===== config.mk =====
export PLATFORM = asap7
export DESIGN_NAME = clc_key
export DESIGN_NICKNAME = d
export VERILOG_FILES = /design/src/rtl/clc_key.sv
export SDC_FILE = /design/constraint.sdc
export NUM_CORES = 1
export LEC_CHECK = 0
export BUFFER_PORTS_ARGS = -buffer_cell BUFx2_ASAP7_75t_R
export CAP_MARGIN = 20
export CORE_UTILIZATION = 46
export CORNER = WC
export DETAILED_ROUTE_END_ITERATION = 8
export PLACE_DENSITY = 0.74
export SLEW_MARGIN = 0
export SYNTH_ARGS = -nofsm -noshare
export SYNTH_HDL_FRONTEND = slang
export SYNTH_SLANG_ARGS = --single-unit

===== constraint.sdc =====
# times in ps, capacitances in fF
create_clock -name clk -period 1790 [get_ports clk]
set_input_delay 537 -clock clk [delete_from_list [all_inputs] [get_ports clk]]
set_output_delay 537 -clock clk [all_outputs]
set_load 2 [all_outputs]

===== src/rtl/clc_key.sv =====
// clc_key: shared-secret engine K = r^x mod p.
// Right-to-left square-and-multiply built on a bit-serial interleaved
// shift-add modular multiplier that consumes one multiplier bit per clock.
module clc_key #(
  parameter int WIDTH = 32
) (
  input  logic             clk,
  input  logic             rst,
  input  logic             st,
  input  logic [WIDTH-1:0] r,
  input  logic [WIDTH-1:0] x,
  input  logic [WIDTH-1:0] p,
  output logic [WIDTH-1:0] key,
  output logic             busy,
  output logic             done,
  output logic             err
);

  localparam int CW = (WIDTH > 1) ? $clog2(WIDTH) : 1;

  typedef enum logic [2:0] {IDLE, RED, CHK, MULR, MULB, DONE} state_t;

  state_t           state_q, state_d;
  logic [WIDTH-1:0] r_q, r_d, p_q, p_d, e_q, e_d;
  logic [WIDTH-1:0] res_q, res_d, base_q, base_d;
  logic [WIDTH:0]   acc_q, acc_d;
  logic [CW-1:0]    cnt_q, cnt_d;
  logic [WIDTH-1:0] key_q, key_d;
  logic             err_q, err_d, done_q, done_d, busy_q, busy_d;

  // Multiplier datapath: operand selection and one reduction step
  logic [WIDTH-1:0] mm_a, mm_b, mm_res;
  logic [WIDTH+1:0] t, pw;
  logic             a_bit, mm_last;

  // Pick multiplier operands for the active state and compute one step
  always_comb begin
    mm_a = r_q;
    mm_b = WIDTH'(1);
    case (state_q)
      MULR:    begin mm_a = res_q;  mm_b = base_q; end
      MULB:    begin mm_a = base_q; mm_b = base_q; end
      default: begin mm_a = r_q;    mm_b = WIDTH'(1); end
    endcase
    a_bit   = mm_a[CW'(WIDTH-1) - cnt_q];
    mm_last = (cnt_q == CW'(WIDTH-1));
    pw      = {2'b00, p_q};
    t       = {acc_q, 1'b0};
    if (t >= pw) t = t - pw;
    if (a_bit)   t = t + {2'b00, mm_b};
    if (t >= pw) t = t - pw;
    mm_res  = t[WIDTH-1:0];
  end

  // Sequencer: next state, operand updates and result capture
  always_comb begin
    state_d = state_q;
    r_d     = r_q;
    p_d     = p_q;
    e_d     = e_q;
    res_d   = res_q;
    base_d  = base_q;
    acc_d   = acc_q;
    cnt_d   = cnt_q;
    key_d   = key_q;
    err_d   = err_q;
    done_d  = 1'b0;

    // Shared multiplier stepping for RED/MULR/MULB; acc and cnt rearm on the last bit
    if (state_q == RED || state_q == MULR || state_q == MULB) begin
      acc_d = t[WIDTH:0];
      cnt_d = cnt_q + 1'b1;
      if (mm_last) begin
        acc_d = '0;
        cnt_d = '0;
      end
    end

    case (state_q)
      IDLE: begin
        if (st) begin
          r_d     = r;
          p_d     = p;
          e_d     = x;
          res_d   = WIDTH'(1);
          acc_d   = '0;
          cnt_d   = '0;
          state_d = RED;
        end
      end
      RED: begin
        // Invalid modulus is caught on the first RED cycle, so no arithmetic runs
        if (p_q < WIDTH'(2)) begin
          acc_d   = '0;
          cnt_d   = '0;
          key_d   = '0;
          err_d   = 1'b1;
          done_d  = 1'b1;
          state_d = DONE;
        end else if (mm_last) begin
          base_d  = mm_res;
          state_d = CHK;
        end
      end
      CHK: begin
        if (e_q == '0) begin
          key_d   = res_q;
          err_d   = 1'b0;
          done_d  = 1'b1;
          state_d = DONE;
        end else if (e_q[0]) begin
          state_d = MULR;
        end else begin
          state_d = MULB;
        end
      end
      MULR: begin
        if (mm_last) begin
          res_d   = mm_res;
          state_d = MULB;
        end
      end
      MULB: begin
        if (mm_last) begin
          base_d  = mm_res;
          e_d     = e_q >> 1;
          state_d = CHK;
        end
      end
      DONE:    state_d = IDLE;
      default: state_d = IDLE;
    endcase

    busy_d = (state_d != IDLE) && (state_d != DONE);
  end

  // State and datapath registers with asynchronous active-low clear
  always_ff @(posedge clk or negedge rst) begin
    if (!rst) begin
      state_q <= IDLE;
      r_q     <= '0;
      p_q     <= '0;
      e_q     <= '0;
      res_q   <= '0;
      base_q  <= '0;
      acc_q   <= '0;
      cnt_q   <= '0;
      key_q   <= '0;
      err_q   <= 1'b0;
      done_q  <= 1'b0;
      busy_q  <= 1'b0;
    end else begin
      state_q <= state_d;
      r_q     <= r_d;
      p_q     <= p_d;
      e_q     <= e_d;
      res_q   <= res_d;
      base_q  <= base_d;
      acc_q   <= acc_d;
      cnt_q   <= cnt_d;
      key_q   <= key_d;
      err_q   <= err_d;
      done_q  <= done_d;
      busy_q  <= busy_d;
    end
  end

  assign key  = key_q;
  assign err  = err_q;
  assign done = done_q;
  assign busy = busy_q;

endmodule


---- Word-level counts from Yosys, hierarchy flattened ----
Index checks and enable logic that the tools add are counted.
W data, S select, Z words.
cells by class
  multiplexer cells ....................... 42
  $add $sub $neg .......................... 5
  equal/unequal tests ..................... 12
  reduce and logical (&&, ||, !) cells .... 16
  order comparisons ....................... 4
operator list
  kind                   count
  $pmux W32 S2           5
  $mux W32               9
  $mux W33               5
  $ge A34 B32 Y1         2
  $mux W34               2
  $pmux W33 S2           1
  $add A34 B32 Y34       1
  $sub A34 B32 Y34       1
  $sub A33 B32 Y33       1
  $logic_not A32 Y1      1
  $lt A32 B2 Y1 const B  1
  $mux W5                4
  $mux W3                6
  $pmux W3 S5            1
  $ne A2 B2 Y1 const B   5
  $pmux W5 S2            1
  $reduce_and A3 Y1      3
  $reduce_bool A2 Y1     4
  $eq A3 B2 Y1 const B   2
  $lt A5 B6 Y1 const B   1
  $add A5 B1 Y5 const B  1
  $bmux W1 S5            1
  $eq A5 B5 Y1 const B   1
  $mux W1                5
  12 further kinds       15
word-level totals
  output and inout port bits .............. 35
  bits in registers ....................... 236
  input bits .............................. 99

---- Depth between registers and ports, before layout ----
Gate-level depths: netlist of the first run.
  depth in word-level cells ............... 11
  mapped depth ............................ 36

---- Least setup slack after synthesis of the first run ----
OpenSTA, ideal clock, no wires.
  path kind ............................... register -> register
  start point ............................. reg p_q[1]
  end point ............................... reg acc_q[24]
  stages on the path, launching flop included .. 36
  buffers on the path ..................... 8
  arrival time ............................ 1709.8 ps
  setup time .............................. 33.3 ps
  clock period less this slack ............ 1743.0 ps
  path slack .............................. 47.0 ps
  path through ............................ DFFASRHQNx1 FAx1 MAJx2 MAJx2 OAI21x1 AO21x1 BUFx6f AO22x2 BUFx6f AO21x2 BUFx6f AND2x2 BUFx2 NAND2x1 OA21x2 BUFx2 FAx1 OR4x1 OA211x2 OA221x2 AO22x1 BUFx3 AO211x2 AO221x1 AND4x1 OR4x1 OR5x1 OR5x1 OA31x2 OA211x2 OA21x2 BUFx3 NAND2x1 AND5x1 AO32x1 BUFx2
between the ends
  word-level cells in the longest chain between the ends .. 10
  elaborated cells between the ends (all ways) .. 14
  classes of those cells .................. add/sub: 3; order compare: 3; mux: 8
ends and longest elaborated chain
  item                                                       RTL line  text
  from (decl)                                                24        logic [WIDTH-1:0] r_q, r_d, p_q, p_d, e_q, e_d;
  from (signal assigned)                                     155       p_q <= p_d;
  $sub A34 B32 Y34 / $ge A34 B32 Y1 (equally long branches)  49        if (t >= pw) t = t - pw;
  $mux W34                                                   49
  $add A34 B32 Y34                                           50        if (a_bit) t = t + {2'b00, mm_b};
  $mux W34                                                   50
  $sub A33 B32 Y33 / $ge A34 B32 Y1 (equally long branches)  51        if (t >= pw) t = t - pw;
  $mux W33                                                   51
  $mux W33                                                   73        if (mm_last) begin
  $mux W33                                                   70        if (state_q == RED || state_q == MULR || state_q == MULB) begin
  $mux W33, on equally long branches                         93, 81
  $pmux W33 S2 (*)                                           79        case (state_q)
  named net acc_d[24]                                        26        logic [WIDTH:0] acc_q, acc_d;
  to (signal assigned)                                       146       acc_q <= '0;
  to (signal assigned)                                       159       acc_q <= acc_d;
  to (decl)                                                  26
The timed path passes the listed nets; every way through them passes the cells marked *.
A chain may end at the register's enable or synchronous reset.

---- Worst setup path after layout of the first run ----
  start point ............................. reg p_q[11]
  end point ............................... reg acc_q[24]
between the ends
  word-level cells in the longest chain between the ends .. 10
  elaborated cells between the ends (all ways) .. 14
  classes of those cells .................. add/sub: 3; order compare: 3; mux: 8
ends and longest elaborated chain
  item                                                       RTL line
  $sub A34 B32 Y34 / $ge A34 B32 Y1 (equally long branches)  49
  $mux W34                                                   49
  $add A34 B32 Y34                                           50
  $mux W34                                                   50
  $sub A33 B32 Y33 / $ge A34 B32 Y1 (equally long branches)  51
  $mux W33                                                   51
  $mux W33                                                   73
  $mux W33                                                   70
  $mux W33, on equally long branches                         93, 81
  $pmux W33 S2 (*)                                           79
Every way passes the cells marked *; elsewhere a longest branch is shown, timed or not.

==> results.md, run 1 <==
* Max cap viols at 0
* Worst Tran Pin Value at about 280 ps
* Worst Path Max Fanout at 39
* Slew margin rel. at 0.139
* Clock Sink Count at roughly 240
* I/O pin cnt at 134
* Die Ht at approximately 30 um
* DR vias/cell at a little over 9
* Share of the synthesized area in the top cell type at 0.246
* M3 Track Usage GR at 0.292
* Setup violations, final at 0
* Grt ovf at 0
* WS Path Type: reg -> reg
* CP Capture Type: flip-flop
* Root buf cell: BUFx8
* Final setup TNS at 0 ps
* Initial DRT Pass Iterations at 6
* Grt M2 use at 0.326
* Final Net Count at about 3200
* Startpoint type of the worst setup path: flip-flop
* CP required at 1903 ps
* Hold Buf Count CTS at 0
* RSZ-0062 raised after global routing: false
* Hold Path Class: reg -> reg
* GRT Max-Usage Layer: M2
* Cells after Synth at 2851
* Post-synth ARST share at 1.00
* TritonCTS clock tree: built
* Crit-path slowest cell: DFFASRHQNx1
* Synth area leaders: DFFASRHQNx1 25%, XNOR2x2 5.8%, AO21x1 5.5%, AND2x2 5.4%, NAND2x1 4.8%
* Final worst path period need at around 1800 ps
* Worst path arrival time at between 1500 and 2000 ps
* H-tree Lvls at 1
* Antenna-violating nets left at 0
* Layout Skew at ~13 ps
* Critical path's most frequent cell: OR4x1
* Synthesis-stage register bit count at ~240
* Leakage at 5.61 uW
* CTS clock-pin slew for the worst setup and hold paths at 24 ps
* Period utilization at 0.978
* Slew Limit Fails at 0
* Dpl ws at ~33 ps
* Avg Inst Size Synth at 0.127 sq um
* Via count at ~31000
* PortBufs at between 100 and 150
* Max Clk Rate at 0.571 GHz
* Vias in the first global route at 26200
* CTS buffer count at 17
* Cell Pwr Density at 510 nW/um^2
* Largest net degree at the start of global routing at just over 70
* Peak per-stage delay on the critical path at 125 ps
* Synth cell count leaders: 236 x DFFASRHQNx1, 229 x AO21x1, 222 x AND2x2
* Peak VDD IR at 0.525 mV
* # diodes at 0
* Top FF cell, synth: DFFASRHQNx1
* Layout cell share with drive strength beyond 1 at 0.351
* First-pass GRT wire length at 15900 um
* Total core area at 779 sq um
* Final Wtd Congestion at ~0.67
* Post-route DRC at 0
* Outcome: finished clean
* Most common cell in the netlist: DFFASRHQNx1
* Initial drt markers at 985
* Post-DR wirelength/cell at around 3.3 um
* Routed WL at 11200 um
* Skew-Pair Late Insertion Delay at 131 ps
* GR Util All Layers at 0.142
* Synth unique cells at between 50 and 60
* Register area share after synthesis at 0.246
* Syn Std Cell Area at around 360 sq um
* Synth area leader: DFFASRHQNx1
* Fillers at roughly 4100
* Hpwl dp at between 8000 and 9000 um
* Setup ws final at ~39 ps
* Fin Hold WS at 84.6 ps
* CTS max path bufs at 3
* Initial Util at 0.466
* Hold depth at 1
* FP Rows at 103
* Synth Warn # at 1
* Area grow syn2layout at 7.02%
* Die Area at ~910 sq um
* Endpoints failing hold at 0
* GR Util M4 at 0.0382
* Die span in x at ~30 um
* Path depth of the worst reg2reg path at 28
[cells in the final DEF, fill, tap and decap left out, types with 50 or more instances in the layout]
cell type	Yosys	routed
DFFASRHQNx1	236	236
TIEHIx1	1	236
AO21x1	229	229
AND2x2	222	222
NAND2x1	200	200
BUFx2	173	199
INVx1	159	159
OA21x2	137	137
OR3x1	137	137
XNOR2x2	131	131
AND3x1	114	114
OA211x2	112	112
NOR2x1	110	110
OAI21x1	88	88
AOI21x1	79	79
AND4x1	78	78
OR4x1	76	76
OR2x2	62	62
AO32x1	51	50
[cells by family after synthesis]
group / share of synthesized area
adder cells (fa/ha/maj): 0.0163
AO/OA/AOI/OAI: 0.320
XOR/XNOR: 0.0697
flip-flops: 0.246
other: 0.000121
buffers and inverters: 0.0654
AND/OR/NAND/NOR: 0.282
[power breakdown]
group          total, uW  internal (uW)  switching, uW
Sequential          79.8           79.3              0
Combinational       14.1           2.78           6.42
Clock                104           53.7           50.3
[area by class of cell]
class	instances	area (sq um)	area share
clock inverters	8	1.47	0.00379
inverters	161	7.09	0.0182
well taps	258	7.52	0.0194
flip-flops and latches	236	89.5	0.230
multi-input cells	2243	250	0.643
clock buffers	20	5.57	0.0143
repair buffers	222	17.2	0.0444
tie cells	236	10.3	0.0266
[layer usage]
metal  vias up  wire (um)
M1       10700          -
M2       17000       3450
M3        3142       5420
M4         340       1800
M5           9        494
M6           0          8
M7           -          0
[state kept, by name, indices dropped and copies added, names as in the netlist, 3 cells and up]
register  count
e_q          32
cnt_q         5
res_q        32
state_q       3
key          32
base_q       32
p_q          32
acc_q        33
r_q          32
[per-stage QoR]
step / utilization / area (sq um) / total power [uW] / std cells
after floorplan: - / 373 / 89.9 / 3086
after global placement: 0.488 / 380 / 95.6 / 3347
after detailed placement: 0.488 / 380 / 95.6 / 3347
after CTS: 0.497 / 388 / 198 / 3375
after global routing: 0.498 / 388 / 202 / 3384
final: 0.498 / 388 / 198 / 3384
[worst paths after layout]
| path | startpoint | end | slack [ps] |
|---|---|---|---|
| max | p_q[11]$_DFFE_PN0P_ | acc_q[24]$_DFF_PN0_ | 39 |
| min reg2reg | key[2]$_DFFE_PN0P_ | key[2]$_DFFE_PN0P_ | 85 |
| min in group asynchronous | rst | p_q[23]$_DFFE_PN0P_ | 415 |
| max in group asynchronous | rst | key[27]$_DFFE_PN0P_ | 1133 |
| min | key[2]$_DFFE_PN0P_ | key[2]$_DFFE_PN0P_ | 85 |
| max reg2reg | p_q[11]$_DFFE_PN0P_ | acc_q[24]$_DFF_PN0_ | 39 |
[repair_timing]
action / in CTS / in global routing
resized for setup: 0 / 3
setup endpoints to repair: 0 / 52
setup buffers: 0 / 8
[worst max-delay path: cells and delay by family (launching register included)]
family | cells | cell delay, ps
AO/OA/AOI/OAI | 14 | 786
adder cells (fa/ha/maj) | 1 | 68
buffers and inverters | 3 | 163
flip-flops | 1 | 125
AND/OR/NAND/NOR | 10 | 573
Note: power is estimated with default switching activity, not from simulation.
==> run 2, diff against run 1 <==
- CTS_BUF_LIST: not set -> BUFx2_ASAP7_75t_R
- PLACE_DENSITY: 0.74 -> 0.67
==> run 2 against run 1 <==
Compared with the run above:
- clock-buffer cell count rose by 49
- combinational power barely moved
- global-route usage rose by 0.95 points
- first-iteration DRC count fell by 9.0%
- sequential cell count did not move
- clock skew rose by 21 ps
==> results.md, run 2 (same netlist as run 1, synthesis figures left out) <==
* Outcome: finished clean
* Setup ws final at 11.9 ps
* Largest register FFs at 33
* Die span in x at between 30 and 40 um
* DR vias/cell at slightly above 9
* Initial drt markers at about 900
* H-tree Lvls at 2
* Comb power frac at 0.081
* GR Util All Layers at 0.152
* Peak per-stage delay on the critical path at around 110 ps
* Clk pwr share at 0.469
* Max Clk Rate at about 0.56 GHz
* Fin Hold WS at roughly 84 ps
* Die Area at a little over 900 sq um
* Largest Register: acc_q
* Crit-path slowest cell: AO32x1
* Root buf cell: BUFx2
* First-pass GRT wire length at ~17000 um
* Worst path arrival time at approximately 1900 ps
* Register share of total power at 0.450
* CTS max path bufs at 3
* Post-DR wirelength/cell at 3.47 um
* Grt ovf at 0
* Initial Util at 0.466
* # diodes at 0
* CTS clock-pin slew for the worst setup and hold paths at between 30 and 40 ps
* Initial DRT Pass Iterations at 5
* Period utilization at 0.993
* Pint at about 110 uW
* Post-route DRC at 0
* Hold Buf Count CTS at 0
* Worst Tran Pin Value at approximately 270 ps
* Hold Path Class: reg -> reg
* CTS buffer count at 46
* Cell Pwr Density at about 450 nW/um^2
* Area grow syn2layout at 6.53%
* PortBufs at ~130
* Slew Limit Fails at 0
* I/O pin cnt at between 100 and 150
* Setup violations, final at 0
* CP startpoint: acc_q[0]$_DFF_PN0_
* Largest net degree at the start of global routing at between 80 and 90
* FP Rows at roughly 100
* Most common cell after layout, fill and taps aside: BUFx2
* M4 WL at approximately 2100 um
* Most frequent cells in the layout: 261 x BUFx2, 236 x DFFASRHQNx1, 236 x TIEHIx1, 229 x AO21x1, 222 x AND2x2
* Antenna-violating nets left at 0
* Crit path buf inv count at 2
* Hpwl dp at between 9000 and 10000 um
* Skew-Pair Late Insertion Delay at 184 ps
* Hold path start: key[2]$_DFFE_PN0P_
* CP required at between 1500 and 2000 ps
* Peak VDD IR at between 0.3 and 0.4 mV
* Switching fraction of total power at 0.327
* Critical path's most frequent cell: OR5x1
* Final worst path period need at 1778 ps
* Net switching power figure at between 50 and 60 uW
* Cell family with most CP delay: compound AO/OA/AOI/OAI gates
* Vias in the first global route at 27200
* Fillers at between 4000 and 5000
* WL M3 at 5570 um
* Slew margin rel. at 0.167
* Routed WL at about 12000 um
* Leakage at 5.53 uW
* Clock Sink Count at approximately 240
* Total core area at 779 sq um
* Layout cell share with drive strength beyond 1 at 0.361
* Total power at approximately 180 uW
* Final Wtd Congestion at between 0.7 and 0.8
* Worst Path Max Fanout at 25
* Final Net Count at about 3200
* WS Path Type: reg -> reg
* Routed M2 length at between 3000 and 4000 um
* TritonCTS clock tree: built
* Startpoint type of the worst setup path: flip-flop
* Multi-input gate area at around 250 sq um
* Die Ht at around 30 um
* FF/Latch Area at 89.5 sq um
* Via count at 31800
* Endpoints failing hold at 0
* CP Capture Type: flip-flop
* R2R Setup Slk at 12 ps
* Layout Skew at 34.6 ps
* Dpl ws at between 5 and 6 ps
* RR Startpoint: acc_q[0]$_DFF_PN0_
* Max cap viols at 0
run 2: cell count changes in the layout (fill, tap and decap cells not counted), moves of 2 or more:
cell          change
INVx3             -2
BUFx6f            -2
BUFx2            +62
BUFx16f          -14
INVx2             +8
OR2x2             -2
OR2x4             +2
BUFx3             +4
BUFx8             -5
CKINVDCx5p33      -2
run 2: area by class of cell:
type,count,area share
clock buffers,69,0.0130
clock inverters,11,0.00192
inverters,161,0.0183
multi-input cells,2243,0.646
flip-flops and latches,236,0.231
well taps,258,0.0195
tie cells,236,0.0267
repair buffers,216,0.0431
run 2: worst register-to-register path: cells and delay by family, from the launching register on:
family | cells | stage delay [ps]
fa+ha+maj | 3 | 153
xor+xnor | 2 | 144
simple gates | 8 | 558
buf+inv | 2 | 91
flops | 1 | 104
compound gates | 10 | 676
run 2: what timing repair did:
item / CTS / global route
pin swaps: 0 / 1
endpoints found under the setup margin: 3 / 14
setup buffers: 0 / 3
hold endpoints to repair: 0 / 0
resized for setup: 1 / 3
run 2: power by group through the flow:
stage,clock (uW),combinational [uW],sequential (uW)
2_1_floorplan,0,8.26,81.6
3_3_place_gp,0,14.0,81.7
3_5_place_dp,0,14.0,81.7
4_1_cts,82.0,14.0,79.1
5_1_grt,87.5,14.9,79.0
6_report,82.4,14.2,79.1
run 2: worst paths after layout:
| check | to | cells after the start |
|---|---|---|
| setup / recovery | acc_q[31]$_DFF_PN0_ | 25 |
| hold / removal | key[2]$_DFFE_PN0P_ | 1 |
| setup reg to reg | acc_q[31]$_DFF_PN0_ | 25 |
| hold reg to reg | key[2]$_DFFE_PN0P_ | 1 |
| max in group asynchronous | key[5]$_DFFE_PN0P_ | 3 |
| min in group asynchronous | p_q[19]$_DFFE_PN0P_ | 1 |
run 2: metrics by stage:
stage / cells / utilization / instance area (sq um) / setup TNS [ps]
finish: 3430 / 0.496 / 387 / 0
global route: 3430 / 0.496 / 387 / -1.13
CTS: 3427 / 0.496 / 386 / 0
floorplan: 3086 / - / 373 / 0
detailed placement: 3347 / 0.488 / 381 / 0
global placement: 3347 / 0.488 / 381 / 0
run 2: per-layer routing:
metal / vias to the layer above / global-route usage / part of all wire
M2: 17400 / 0.350 / 0.32
M6: 2 / 0 / 0.00034
M4: 342 / 0.0662 / 0.18
M1: 10800 / - / -
M3: 3273 / 0.298 / 0.47
M7: - / 0 / 0.00034
M5: 6 / 0.0295 / 0.031
==> run 3, diff against run 2 <==
- RECOVER_POWER: not set -> 50
==> run 3 against run 2 <==
Compared with the run above:
- the flow now finishes with violations (max-slew violations)
- non-clock buffer count is the same
- critical endpoint unchanged
- fmax is essentially flat
- largest power group unchanged
- combinational power is essentially flat
- wire length is essentially flat
- core utilization is essentially flat
- final cell count is the same
- die area is the same
- sequential share of layout area is essentially flat
- clock power is essentially flat
- worst setup slack lost 0.53 ps
- hold slack is essentially flat
==> results.md, run 3 (same netlist as run 1, synthesis figures left out) <==
* R2R Setup Slk at between 10 and 15 ps
* WL M3 at 5550 um
* TritonCTS clock tree: built
* Final Net Count at 3243
* Largest net degree at the start of global routing at 85
* GRT Max-Usage Layer: M2
* Slew Limit Fails at roughly 340
* Worst path arrival time at between 1500 and 2000 ps
* M3 Track Usage GR at 0.298
* CTS max path bufs at 3
* H-tree Lvls at 2
* DR vias/cell at roughly 9.3
* Clock Sink Count at approximately 240
* PortBufs at about 130
* Max cap viols at 0
* Endpoints failing hold at 0
* GR Util M4 at 0.0662
* Post-DR wirelength/cell at 3.47 um
* Die span in x at around 30 um
* Layout Skew at around 35 ps
* Initial drt markers at around 900
* Initial DRT Pass Iterations at 5
* M4 WL at 2110 um
* Setup violations, final at 0
* Outcome: complete, but fails checks
* CTS clock-pin slew for the worst setup and hold paths at roughly 39 ps
* I/O pin cnt at around 130
* Dpl ws at approximately 5.7 ps
* GR Util All Layers at 0.152
* Routed WL at about 12000 um
* Startpoint type of the worst setup path: flip-flop
* Skew-Pair Late Insertion Delay at 185 ps
* Peak VDD IR at ~0.32 mV
* Grt M2 use at 0.350
* # diodes at 0
* Slew margin rel. at -0.904
* Peak per-stage delay on the critical path at approximately 110 ps
* Hpwl dp at approximately 9200 um
* Final worst path period need at about 1800 ps
* Most common cell after layout, fill and taps aside: BUFx2
* Period utilization at 0.994
* Largest register FFs at 33
* Antenna-violating nets left at 0
* Final Wtd Congestion at about 0.71
* Critical path's most frequent cell: OR5x1
* Worst Path Max Fanout at 25
* Max Clk Rate at 0.562 GHz
* Area grow syn2layout at 6.44%
* Layout cell share with drive strength beyond 1 at 0.360
* Initial Util at 0.466
* CP Capture Type: flip-flop
* Grt ovf at 0
* Die Area at slightly above 900 sq um
* Cell Pwr Density at about 450 nW/um^2
* Root buf cell: BUFx2
* Via count at ~32000
* Leakage at between 5 and 6 uW
* Hold Path Class: reg -> reg
* Crit-path slowest cell: AO32x1
* Routed M2 length at a little under 4000 um
* CTS buffer count at 46
* Fin Hold WS at between 80 and 90 ps
* Largest Register: acc_q
* First-pass GRT wire length at 16800 um
* Worst Tran Pin Value at 609 ps
* Setup ws final at 11.4 ps
* WS Path Type: reg -> reg
* Total core area at about 780 sq um
* Post-route DRC at 0
* Most frequent cells in the layout: 269 x BUFx2, 236 x DFFASRHQNx1, 236 x TIEHIx1, 229 x AO21x1, 222 x AND2x2
* Failing checks: max-slew violations
* CP required at roughly 1900 ps
* Die Ht at around 30 um
* Vias in the first global route at about 27000
* FP Rows at between 100 and 150
==> run 3: cell count changes in the layout (fill, tap and decap cells not counted) <==
| cell | previous run | this run |
|---|---|---|
| AO32x1 | 50 | 51 |
| BUFx6f | 5 | 4 |
| AO32x2 | 1 | 0 |
| BUFx8 | 1 | 0 |
| BUFx2 | 261 | 269 |
| BUFx5 | 7 | 5 |
| BUFx3 | 11 | 7 |
==> run 3: final timing paths <==
path | depth (start not counted) | to | startpoint
setup / recovery | 25 | acc_q[31]$_DFF_PN0_ | acc_q[0]$_DFF_PN0_
hold / removal | 1 | key[2]$_DFFE_PN0P_ | key[2]$_DFFE_PN0P_
min in group asynchronous | 1 | p_q[19]$_DFFE_PN0P_ | rst
max in group asynchronous | 3 | key[10]$_DFFE_PN0P_ | rst
setup reg to reg | 25 | acc_q[31]$_DFF_PN0_ | acc_q[0]$_DFF_PN0_
hold reg to reg | 1 | key[2]$_DFFE_PN0P_ | key[2]$_DFFE_PN0P_
==> run 3: stage by stage <==
step	setup TNS (ps)	cells	util	cell area [sq um]	power, uW
2_1_floorplan	0	3086	-	373	89.9
3_3_place_gp	0	3347	0.488	381	95.6
3_5_place_dp	0	3347	0.488	381	95.7
4_1_cts	0	3427	0.496	386	175
5_1_grt	-1.13	3430	0.496	386	181
6_report	0	3430	0.496	386	175
==> run 3: power breakdown <==
part | internal, uW | switching, uW
sequential | 78.7 | 0
combinational | 2.67 | 6.44
clock | 31.4 | 50.8
==> run 3: cell type report <==
class	count	area, sq um
fillers	4170	393
multi-input cells	2243	250
flip-flops and latches	236	89.5
repair buffers	216	16.4
tie cells	236	10.3
well taps	258	7.52
inverters	161	7.09
clock buffers	69	5.03
clock inverters	11	0.744
==> run 3: per-layer routing <==
metal | share of wire | vias up
M1 | - | 10800
M6 | 0.00034 | 2
M2 | 0.32 | 17400
M4 | 0.18 | 355
M7 | 0.00034 | -
M5 | 0.032 | 6
M3 | 0.47 | 3200
==> run 3: critical path, delay by kind of cell (launching register included) <==
kind / cells / cell delay [ps]
adders and majority gates: 3 / 153
AOI/OAI and AO/OA: 10 / 661
buffers and inverters: 2 / 90
xor gates and xnor gates: 2 / 143
DFF: 1 / 105
and+or+nand+nor: 8 / 549
==> run 3: timing repair <==
item | 4_1_cts | 5_1_grt
pin swaps | 0 | 1
hold buffers | 0 | 0
gates resized for setup | 1 | 3
endpoints found under the setup margin | 3 | 14
setup buffers | 0 | 3
